### src/rtl/branch_history_unit_pkg.sv
`default_nettype none
// ============================================================================
// branch_history_unit_pkg
// Shared predictor definitions: history geometry, PHT counter states, slot.
// Revision: 1.0
// ============================================================================
package branch_history_unit_pkg;

    localparam int HIST_WIDTH = 4;
    localparam int PC_LSB     = 2;

    typedef enum logic [1:0] {
        STRONGLY_NOT_TAKEN = 2'b00,
        WEAKLY_NOT_TAKEN   = 2'b01,
        WEAKLY_TAKEN       = 2'b10,
        STRONGLY_TAKEN     = 2'b11
    } pht_state_t;

    // Branch carried from IF/ID to ID/EX together with its PHT index.
    typedef struct packed {
        logic                  valid;
        logic [HIST_WIDTH-1:0] index;
        logic                  pred;
    } slot_t;

    function automatic logic [HIST_WIDTH-1:0] hash_index(
        input logic [HIST_WIDTH-1:0] hist,
        input logic [31:0]           pc
    );
        return hist ^ pc[PC_LSB +: HIST_WIDTH];
    endfunction

endpackage : branch_history_unit_pkg
`default_nettype wire

### src/rtl/branch_history_unit_ghr_shift.sv
`default_nettype none
// ============================================================================
// ghr_shift
// History shift register with shift-in bit and a priority parallel load.
// Revision: 1.0
// ============================================================================
module ghr_shift #(
    parameter int WIDTH = 4
) (
    input  logic             clk,
    input  logic             rst_n,
    input  logic             shift_en,
    input  logic             shift_in,
    input  logic             load_en,
    input  logic [WIDTH-1:0] load_val,
    output logic [WIDTH-1:0] hist
);

    logic [WIDTH-1:0] r_hist;

    always_ff @(posedge clk or negedge rst_n) begin
        if (!rst_n) begin
            r_hist <= '0;
        end else if (load_en) begin
            r_hist <= load_val;
        end else if (shift_en) begin
            r_hist <= {r_hist[WIDTH-2:0], shift_in};
        end
    end

    assign hist = r_hist;

endmodule : ghr_shift
`default_nettype wire

### src/rtl/branch_history_unit.sv
`default_nettype none
// ============================================================================
// branch_history_unit
// GHR-hashed PHT index generator, branch slot, mispredict repair and stats.
// Revision: 1.0
// ============================================================================
module branch_history_unit
    import branch_history_unit_pkg::*;
#(
    parameter int CNT_WIDTH = 16
) (
    input  logic                  clk,
    input  logic                  reset,
    input  logic [31:0]           IF_ID_PC,
    input  logic                  IF_ID_Branch,
    input  logic                  IF_ID_Write,
    input  logic                  Flush,
    input  logic                  BPred,
    input  logic                  BPredValid,
    input  logic                  ID_EX_Branch,
    input  logic                  PCSrc,
    output logic                  PHTrd,
    output logic [HIST_WIDTH-1:0] PHT_index,
    output logic [HIST_WIDTH-1:0] PHT_Windex,
    output logic                  Mispredict,
    output logic [CNT_WIDTH-1:0]  branch_cnt,
    output logic [CNT_WIDTH-1:0]  mispred_cnt
);

    localparam logic [CNT_WIDTH-1:0] c_cnt_one = {{(CNT_WIDTH-1){1'b0}}, 1'b1};

    logic [HIST_WIDTH-1:0] w_spec_hist;
    logic [HIST_WIDTH-1:0] w_arch_hist;
    logic [HIST_WIDTH-1:0] w_repair_hist;
    logic                  w_pred;
    logic                  w_accept;
    logic                  w_resolve;
    logic                  w_mispredict;
    slot_t                 r_slot;
    slot_t                 w_slot_next;
    logic [CNT_WIDTH-1:0]  r_branch_cnt;
    logic [CNT_WIDTH-1:0]  r_mispred_cnt;

    assign w_pred        = BPredValid & BPred;
    assign w_accept      = IF_ID_Branch & IF_ID_Write & ~Flush;
    assign w_resolve     = ID_EX_Branch & r_slot.valid;
    assign w_mispredict  = w_resolve & (PCSrc != r_slot.pred);
    // Committed history including the branch resolving this cycle.
    assign w_repair_hist = {w_arch_hist[HIST_WIDTH-2:0], PCSrc};

    assign PHTrd      = IF_ID_Branch;
    assign PHT_index  = hash_index(w_spec_hist, IF_ID_PC);
    assign PHT_Windex = r_slot.index;
    assign Mispredict = w_mispredict;

    // Repair load has priority over a same-cycle speculative shift.
    ghr_shift #(
        .WIDTH (HIST_WIDTH)
    ) u_spec_hist (
        .clk      (clk),
        .rst_n    (reset),
        .shift_en (w_accept),
        .shift_in (w_pred),
        .load_en  (w_mispredict),
        .load_val (w_repair_hist),
        .hist     (w_spec_hist)
    );

    ghr_shift #(
        .WIDTH (HIST_WIDTH)
    ) u_arch_hist (
        .clk      (clk),
        .rst_n    (reset),
        .shift_en (w_resolve),
        .shift_in (PCSrc),
        .load_en  (1'b0),
        .load_val ({HIST_WIDTH{1'b0}}),
        .hist     (w_arch_hist)
    );

    // A resolved slot is retired even while IF/ID is stalled.
    always_comb begin
        w_slot_next = r_slot;
        if (w_resolve) begin
            w_slot_next.valid = 1'b0;
        end
        if (Flush) begin
            w_slot_next.valid = 1'b0;
        end else if (IF_ID_Write) begin
            if (w_accept) begin
                w_slot_next.valid = 1'b1;
                w_slot_next.index = PHT_index;
                w_slot_next.pred  = w_pred;
            end else begin
                w_slot_next.valid = 1'b0;
            end
        end
    end

    always_ff @(posedge clk or negedge reset) begin
        if (!reset) begin
            r_slot <= '0;
        end else begin
            r_slot <= w_slot_next;
        end
    end

    always_ff @(posedge clk or negedge reset) begin
        if (!reset) begin
            r_branch_cnt  <= '0;
            r_mispred_cnt <= '0;
        end else begin
            if (w_resolve && (r_branch_cnt != {CNT_WIDTH{1'b1}})) begin
                r_branch_cnt <= r_branch_cnt + c_cnt_one;
            end
            if (w_mispredict && (r_mispred_cnt != {CNT_WIDTH{1'b1}})) begin
                r_mispred_cnt <= r_mispred_cnt + c_cnt_one;
            end
        end
    end

    assign branch_cnt  = r_branch_cnt;
    assign mispred_cnt = r_mispred_cnt;

endmodule : branch_history_unit
`default_nettype wire

### config.mk
export PLATFORM = ihp-sg13g2
export DESIGN_NAME = branch_history_unit
export DESIGN_NICKNAME = d
export VERILOG_FILES = /design/src/rtl/branch_history_unit_pkg.sv /design/src/rtl/branch_history_unit_ghr_shift.sv /design/src/rtl/branch_history_unit.sv
export SDC_FILE = /design/constraint.sdc
export NUM_CORES = 1
export LEC_CHECK = 0
export ABC_AREA = 1
export BUFFER_PORTS_ARGS = -buffer_cell sg13g2_buf_1
export CORE_MARGIN = 20
export CORE_UTILIZATION = 47
export DETAILED_ROUTE_END_ITERATION = 7
export GPL_TIMING_DRIVEN = 1
export PLACE_DENSITY_LB_ADDON = 0.15
export REMOVE_ABC_BUFFERS = 1
export SYNTH_ARGS = -nofsm -noshare
export SYNTH_HDL_FRONTEND = slang
export SYNTH_SLANG_ARGS = --single-unit
### constraint.sdc
create_clock -name clk -period 1.7 [get_ports clk]
set_clock_uncertainty 0.15 [all_clocks]
set_input_delay 0.085 -clock clk [delete_from_list [all_inputs] [get_ports clk]]
set_output_delay 0.085 -clock clk [all_outputs]
set_load 0.01 [all_outputs]
Word-level counts from Yosys, hierarchy flattened
Index checks and enable logic that the tools add are counted.
W data, S select, Z words.
{"block": "word_totals", "word_cells": 31, "output_inout_bits": 42, "in_bits": 41, "ff_bits": 45}
{"block": "classes", "n_mux": 7, "n_eq_ne": 3, "reduce_logical": 5, "bitwise_logic": 7, "n_addsub": 2}
{"cell": "$add A16 B1 Y16 const B", "count": 2}
{"cell": "$ne A16 B16 Y1 const B", "count": 2}
{"cell": "$mux W4", "count": 2}
{"cell": "$mux W6", "count": 1}
{"cell": "$and A1 B1 Y1", "count": 5}
{"cell": "$mux W5", "count": 1}
{"cell": "$xor A4 B4 Y4", "count": 1}
{"cell": "$mux W1", "count": 3}
{"cell": "$reduce_and A3 Y1", "count": 1}
{"cell": "$reduce_bool A3 Y1", "count": 1}
{"cell": "$logic_and A1 B1 Y1", "count": 2}
{"cell": "$reduce_bool A2 Y1", "count": 1}
{"cell": "$ne A1 B1 Y1", "count": 1}
{"cell": "$not A1 Y1", "count": 1}

Longest topological paths before layout
Gate-level depths: netlist of the first run.
{"block": "depth", "word_depth": 5, "depth_mapped": 15, "ltp_nobuf": 14}

Modules after synthesis
Synthesis of the first run repeated with hierarchy kept, for this count alone.
{"block": "hier_totals", "hier_cells": 291, "area_unflattened_um2": 4519.7}
{"mod": "branch_history_unit", "n_inst": 1, "area_per_inst_um2": 3830.2, "seq_area_each_um2": 1861.6, "cells_per_inst": 247}
{"mod": "ghr_shift", "n_inst": 2, "area_per_inst_um2": 344.7, "seq_area_each_um2": 196.0, "cells_per_inst": 22}

Worst setup path before layout of the first run
No wires, ideal clock.
{"block": "synth_timing", "path_type": "flip-flop to flip-flop", "startpoint": "register r_mispred_cnt[0] (netlist: mispred_cnt[0])", "endpoint": "register r_mispred_cnt[9] (netlist: mispred_cnt[9])", "required_ns": 1.431, "t_arrival_ns": 1.560, "path_stages_with_launch": 16, "path_slack_ns": -0.129, "synth_period_minus_slack_ns": 1.829, "path_buffers": 1, "setup_ns": 0.119, "cell_sequence": "dfrbpq_1 > nand2_2 > nor2b_1 > nand2_1 > nor2b_1 > nand2_1 > nor2b_2 > nand2_2 > nor2b_2 > nand4_1 > nor3_2 > nand2_2 > nand2_2 > buf_2 > nand2_1 > nand2_1"}
{"block": "synth_between", "elab_chain_cells": 2, "word_cells_on_any_way": 3, "classes_between": "add/sub: 1; eq/ne: 1; reduce/logical: 1"}
{"element": "from (decl)", "line_no": "branch_history_unit.sv:42", "source": "logic [CNT_WIDTH-1:0] r_mispred_cnt;"}
{"element": "from (signal assigned)", "line_no": "branch_history_unit.sv:117", "source": "r_mispred_cnt <= r_mispred_cnt + c_cnt_one;"}
{"element": "parallel branches: the longest is 2 deep, another holds $add A16 B1 Y16"}
Parallel ways; which one is timed is not known.
A chain may end at the register's enable or synchronous reset.

Final worst setup path of the first run
{"block": "layout_timing", "startpoint": "register r_branch_cnt[0] (netlist: branch_cnt[0])", "endpoint": "register r_branch_cnt[7] (netlist: branch_cnt[7])"}
{"block": "layout_between", "elab_chain_cells": 2, "word_cells_on_any_way": 3, "classes_between": "add/sub: 1; eq/ne: 1; reduce/logical: 1"}
{"element": "from (decl)", "line_no": "branch_history_unit.sv:41", "source": "logic [CNT_WIDTH-1:0] r_branch_cnt;"}
{"element": "from (signal assigned)", "line_no": "branch_history_unit.sv:114", "source": "r_branch_cnt <= r_branch_cnt + c_cnt_one;"}
{"element": "parallel branches: the longest is 2 deep, another holds $add A16 B1 Y16"}
Parallel ways; which one is timed is not known.

==> metrics, run 1 <==
clock insertion delay at the later pin of the skew report 0.23 ns; number of tap cells inserted 0; Crit. End Element flop; drc violations 0; Post-Synthesis Cell Area 4290 um2; static leakage 0.224 uW; clock buffer count from CTS 9; area of the multi-input gates 1920 um2; GR Util Metal4 0; max capacitance violation total 0; PD cells 458 nW/um2; fraction of layout cells with a size suffix above 1 0.159; post-route core utilization 0.636; quantity of I/O buffers inserted on ports 54; placeable core area 8620 um2; grt Metal3 use 0.0934; Die Width 136 um; fraction of the cycle the final worst path needs 0.979; remaining global-route overflow 0; launch point of the critical path branch_cnt[0]$_DFFE_PN0P_; top achievable clock speed 601 MHz; Tmin final 1.66 ns; Metal2 Track Usage GR 0.154; total of endpoints with negative setup slack in the final report 0; via density per instance 5.24; count of antenna diodes in the layout 0; yosys warns 1; Area Overhead vs Synth 27.8%; Clock Pin Slew Worst Setup and Hold Paths 0.05 ns; commonest non-fill, non-tap cells in the layout buf_1, nand3_1, dfrbpq_1; Initial Utilization 0.497; end of the worst register-to-register path branch_cnt[7]$_DFFE_PN0P_; Iter 0 DRT Violations 100; worst-path maximum fanout 7; largest stage delay on the critical path 0.20 ns; hold violation count in the final report 0; pins over their fanout limit 0; setup repair after global routing missed its margin yes; DP Wirelength 5.94 mm; area taken by flip-flops and latches 2210 um2; Metal3 routed wirelength 3.39 mm; vertical die dimension 136 um; count of mapped cells out of synthesis 269; Max Slew Vio Count 0; total track usage 0.0600; TritonCTS clock tree done; I/O pin total 83; Final GP Congestion 0.506; worst relative slew slack 0.893; transition time at the pin with the least slew margin 0.269 ns; required arrival time at the worst endpoint 1.66 ns; Unique masters post-synth 25; via count 2,040; worst endpoint data arrival time 1.63 ns; outcome completed; cells traversed along the worst timing path nand2_2, nor3_2, nand4_1, nor3_2, nand4_1, buf_2, nor2_2, nand3_1, nand2_2, buf_8, nand3_1, nand2_1; Worst setup endpoint branch_cnt[7]$_DFFE_PN0P_; nets@finish 429; Total Power 2510 uW; number of antenna violations at the first check in global routing 0; class of the most critical hold timing path primary input to flop; maximum vdd drop 3.98 mV; worst-case register-to-register setup slack 0.04 ns; average instance area after synthesis 15.9 um2; clock root buffer buf_4; wl on Metal2 4.56 mm; count of cells along the worst register-to-register path 12; post-placement cell count 355; Layout fillers 468; Clock Tree Buf Depth 2; average wire length per cell after detail routing 20.6 um; CP Class flop to flop; worst hold slack 0.0531 ns; Routed Antenna Nets 0; number of placement rows 24; maximum number of pins on one net before global-route repair 9; wire length of the first global-routing pass 12.3 mm; number of search-and-repair iterations in the first detailed-routing pass 4; post-synthesis sequential area ratio 0.514; Die Area 18,400 um2; Seq cells post-synth 45; commonest non-fill, non-tap cell in the layout buf_1; number of sinks on the clock net 45; Setup crit start kind flop; most used routing layer in global routing Metal2; vias in the first global route 2,035; CP max-delay cell dfrbpq_2; startpoint of the worst-slack reg-to-reg timing path branch_cnt[0]$_DFFE_PN0P_; fin cells 389; total detailed-routing wirelength 8.02 mm; TNS Setup 0 ns; Metal4 WL 68 um; count of H-tree levels built during CTS 3
-- critical path, delay by kind of cell, from the launching register on --
family	cells	cell delay (ns)
buffers and inverters	2	0.22
and+or+nand+nor	10	0.99
DFF	1	0.20
-- registers in the layout, summed over array words and instances (netlist names) --
name              flops
PHT_Windex            4
branch_cnt           16
mispred_cnt          16
r_slot                2
u_arch_hist.hist      3
u_spec_hist.hist      4
-- through the flow --
step | setup slack (ns) | instance area, um2
2_1_floorplan | -0.205 | 4140
3_3_place_gp | 0.0106 | 4920
3_5_place_dp | -0.00536 | 4920
4_1_cts | 0.00712 | 5270
5_1_grt | -0.118 | 5480
6_report | 0.0359 | 5480
-- where the power goes --
part	switching, uW	internal [uW]	total, uW
sequential	53.1	1620	1670
clock	231	200	430
combinational	207	195	403
-- worst min path at each step --
stage | startpoint | to | slack, ns | depth (start not counted)
final | IF_ID_Branch | u_spec_hist.hist[3]$_DFFE_PN0P_ | 0.05 | 5
after global routing | IF_ID_Branch | u_spec_hist.hist[3]$_DFFE_PN0P_ | 0.06 | 5
after CTS | IF_ID_Branch | u_spec_hist.hist[3]$_DFFE_PN0P_ | 0.04 | 5
after detailed placement | ID_EX_Branch | r_slot[5]$_DFFE_PN0P_ | 0.09 | 2
after global placement | ID_EX_Branch | r_slot[5]$_DFFE_PN0P_ | 0.09 | 2
after floorplan | ID_EX_Branch | r_slot[5]$_DFFE_PN0P_ | 0.02 | 1
-- logic make-up after synthesis --
logic type / count (synthesis) / synth area share
AND/OR/NAND/NOR: 140 / 0.283
flip-flops: 45 / 0.514
buffers and inverters: 36 / 0.0618
XOR/XNOR: 23 / 0.0778
AO/OA/AOI/OAI: 21 / 0.0461
multiplexers: 4 / 0.0169
-- Yosys cell counts --
cell      number  share of area
xor2_1        12          0.041
nor2b_1        7          0.015
and2_1         1         0.0021
a21oi_1        9          0.019
o21ai_1        9          0.019
inv_1         20          0.025
buf_4          2         0.0068
buf_2          3         0.0063
nand3b_1       2         0.0059
nand3_1       51           0.11
nand4_1        3         0.0076
a21o_1         1         0.0030
nor3_1         1         0.0021
nor2_1         9          0.015
nand2_1       54          0.091
dfrbpq_1      45           0.51
inv_4          1         0.0025
nor2b_2        2         0.0059
nand2_2        6          0.015
nor3_2         4          0.015
mux2_1         4          0.017
a22oi_1        2         0.0051
buf_1          9          0.015
xnor2_1       11          0.037
buf_8          1         0.0055
-- metal layers --
layer | part of all wire | vias to the layer above
Metal1 | - | 1159
Metal2 | 0.57 | 872
Metal3 | 0.42 | 9
Metal4 | 0.0085 | 0
Metal5 | 0 | -
-- what timing repair did --
action,in CTS,in global routing
hold buffers,10,0
hold endpoints to repair,12,0
pin swaps,3,14
resized for setup,3,33
setup buffers,3,11
setup endpoints to repair,24,32
-- layout make-up --
class                           count  area share
Timing Repair Buffer              123       0.198
Multi-Input combinational cell    188       0.350
Inverter                           21      0.0222
Clock buffer                        9      0.0238
Clock inverter                      3     0.00298
Sequential cell                    45       0.403
Power figures use the tool's default switching activity.
==> run 2: changes to the inputs <==
Settings changed: REMOVE_ABC_BUFFERS 1 to default.
==> run 2 against run 1 <==
  * Final area down 2.1%
  * Cell count shrank 2.1%
  * Hold slack got worse by 0.018 ns
  * Setup slack worse by 0.0046 ns
  * Sequential share of layout area rose by 0.93 points
  * Register-to-register slack hardly changed
  * Sequential power barely moved
  * Clock power is 6.3% higher
  * Fmax shrank 0.28%
  * Critical path type unchanged
==> metrics, run 2 (same netlist as run 1, synthesis figures left out) <==
Initial Utilization 0.497; DP Wirelength 6.11 mm; remaining global-route overflow 0; Tmin final 1.67 ns; Routed Antenna Nets 0; vertical die dimension 136 um; pins over their fanout limit 0; total of endpoints with negative setup slack in the final report 0; placeable core area 8620 um2; part of the power in combinational logic 0.149; share of total power in sequential cells 0.669; PD cells 469 nW/um2; Psw 484 uW; end of the worst register-to-register path branch_cnt[1]$_DFFE_PN0P_; start point of the worst min-delay path IF_ID_Write; Setup crit start kind flop; Die Area 18,400 um2; Die Width 136 um; TNS Setup 0 ns; fraction of the cycle the final worst path needs 0.982; clock buffer count from CTS 9; number of search-and-repair iterations in the first detailed-routing pass 4; worst-case register-to-register setup slack 0.03 ns; commonest non-fill, non-tap cells in the layout buf_1, nand3_1, dfrbpq_1; clock insertion delay at the later pin of the skew report 0.22 ns; top achievable clock speed 599 MHz; total track usage 0.0617; startpoint of the worst-slack reg-to-reg timing path branch_cnt[1]$_DFFE_PN0P_; count of H-tree levels built during CTS 3; static leakage 0.224 uW; nets@finish 417; worst endpoint data arrival time 1.62 ns; Clock Pin Slew Worst Setup and Hold Paths 0.05 ns; number of placement rows 24; pre-CTS WS -0.00548 ns; internal cell power 2030 uW; average wire length per cell after detail routing 21.4 um; fraction of layout cells with a size suffix above 1 0.150; clock root buffer buf_4; worst relative slew slack 0.908; TritonCTS clock tree done; transition time at the pin with the least slew margin 0.231 ns; total detailed-routing wirelength 8.15 mm; Final GP Congestion 0.497; clock share of power 0.182; number of tap cells inserted 0; number of antenna violations at the first check in global routing 0; hold violation count in the final report 0; commonest non-fill, non-tap cell in the layout buf_1; setup repair after global routing missed its margin yes; Synthesized Nets 310; number of sinks on the clock net 45; via count 2,009; worst-path maximum fanout 7; class of the most critical hold timing path primary input to flop; hold-critical path endpoint PHT_Windex[0]$_DFFE_PN0P_; I/O pin total 83; Area Overhead vs Synth 25.1%; required arrival time at the worst endpoint 1.65 ns; count of cells along the worst register-to-register path 12; Layout fillers 489; Worst Setup Slack, final 0.0313 ns; count of antenna diodes in the layout 0; vias in the first global route 2,092; wire length of the first global-routing pass 12.6 mm; Iter 0 DRT Violations 98; CP Class flop to flop; maximum number of pins on one net before global-route repair 9; via density per instance 5.27; Max Slew Vio Count 0; drc violations 0; max capacitance violation total 0; post-route core utilization 0.622; Hold Crit Depth 3; Crit. End Element flop; switching share of power 0.192; Clock Tree Buf Depth 2; maximum vdd drop 6.68 mV; outcome completed; quantity of I/O buffers inserted on ports 54
## run 2: cell count changes in the layout (fill, tap and decap cells not counted), sizes merged
| cell | change |
|---|---|
| buf | -8 |
## run 2: per-layer routing
| metal | track usage | wire [um] | vias to the layer above |
|---|---|---|---|
| Metal2 | 0.151 | 4320 | 852 |
| Metal4 | 0 | 122 | 0 |
| Metal3 | 0.101 | 3700 | 20 |
| Metal5 | 0 | 0 | - |
| Metal1 | - | - | 1137 |
## run 2: worst max-delay path, cell delays in order, from the launching register on
cell and delay [ns]:
dfrbpq_2 0.21, nand2_2 0.08, nor3_2 0.10, nand4_1 0.15, nor3_2 0.13, nand4_1 0.14
buf_2 0.12, nor2_2 0.06, nand3_1 0.12, nand2_2 0.08, buf_8 0.10, nand3_1 0.07
nand2_1 0.05
## run 2: final cells by class
class	count	area [um2]	share of cell area
inverters	21	120	0.0223
repair buffers	111	963	0.180
clock inverters	3	16.3	0.00304
multi-input cells	188	1890	0.353
flip-flops and latches	45	2210	0.412
clock buffers	13	160	0.0297
## run 2: per-stage QoR
stage / hold slack [ns] / instances / power, uW / area, um2
floorplan: 0.0161 / 269 / 1920 / 4330
global placement: 0.106 / 345 / 2040 / 4880
detailed placement: 0.108 / 345 / 2060 / 4880
CTS: 0.0227 / 373 / 2530 / 5240
global route: 0.0357 / 381 / 2620 / 5370
finish: 0.0354 / 381 / 2520 / 5370
## run 2: power by group through the flow
stage | logic, uW | registers [uW] | clock network, uW
floorplan | 200 | 1720 | 0
global placement | 342 | 1700 | 0
detailed placement | 353 | 1700 | 0
CTS | 370 | 1680 | 476
global route | 418 | 1690 | 511
finish | 376 | 1680 | 457
## run 2: worst max-delay path by stage
stage | depth (start not counted) | endpoint | startpoint | slack, ns
final | 12 | branch_cnt[1]$_DFFE_PN0P_ | branch_cnt[1]$_DFFE_PN0P_ | 0.03
after global routing | 15 | mispred_cnt[5]$_DFFE_PN0P_ | mispred_cnt[0]$_DFFE_PN0P_ | -0.12
after CTS | 15 | mispred_cnt[9]$_DFFE_PN0P_ | mispred_cnt[0]$_DFFE_PN0P_ | -0.005
after detailed placement | 15 | mispred_cnt[9]$_DFFE_PN0P_ | mispred_cnt[0]$_DFFE_PN0P_ | -0.005
after global placement | 15 | mispred_cnt[0]$_DFFE_PN0P_ | mispred_cnt[0]$_DFFE_PN0P_ | 0.02
after floorplan | 10 | branch_cnt[9]$_DFFE_PN0P_ | branch_cnt[0]$_DFFE_PN0P_ | -0.08
## run 2: what timing repair did
action	4_1_cts	5_1_grt
cloned	0	0
hold endpoints to repair	11	0
gates resized for setup	0	20
setup buffers	2	9
endpoints found under the setup margin	21	33
hold buffers	10	0
pin swaps	2	4
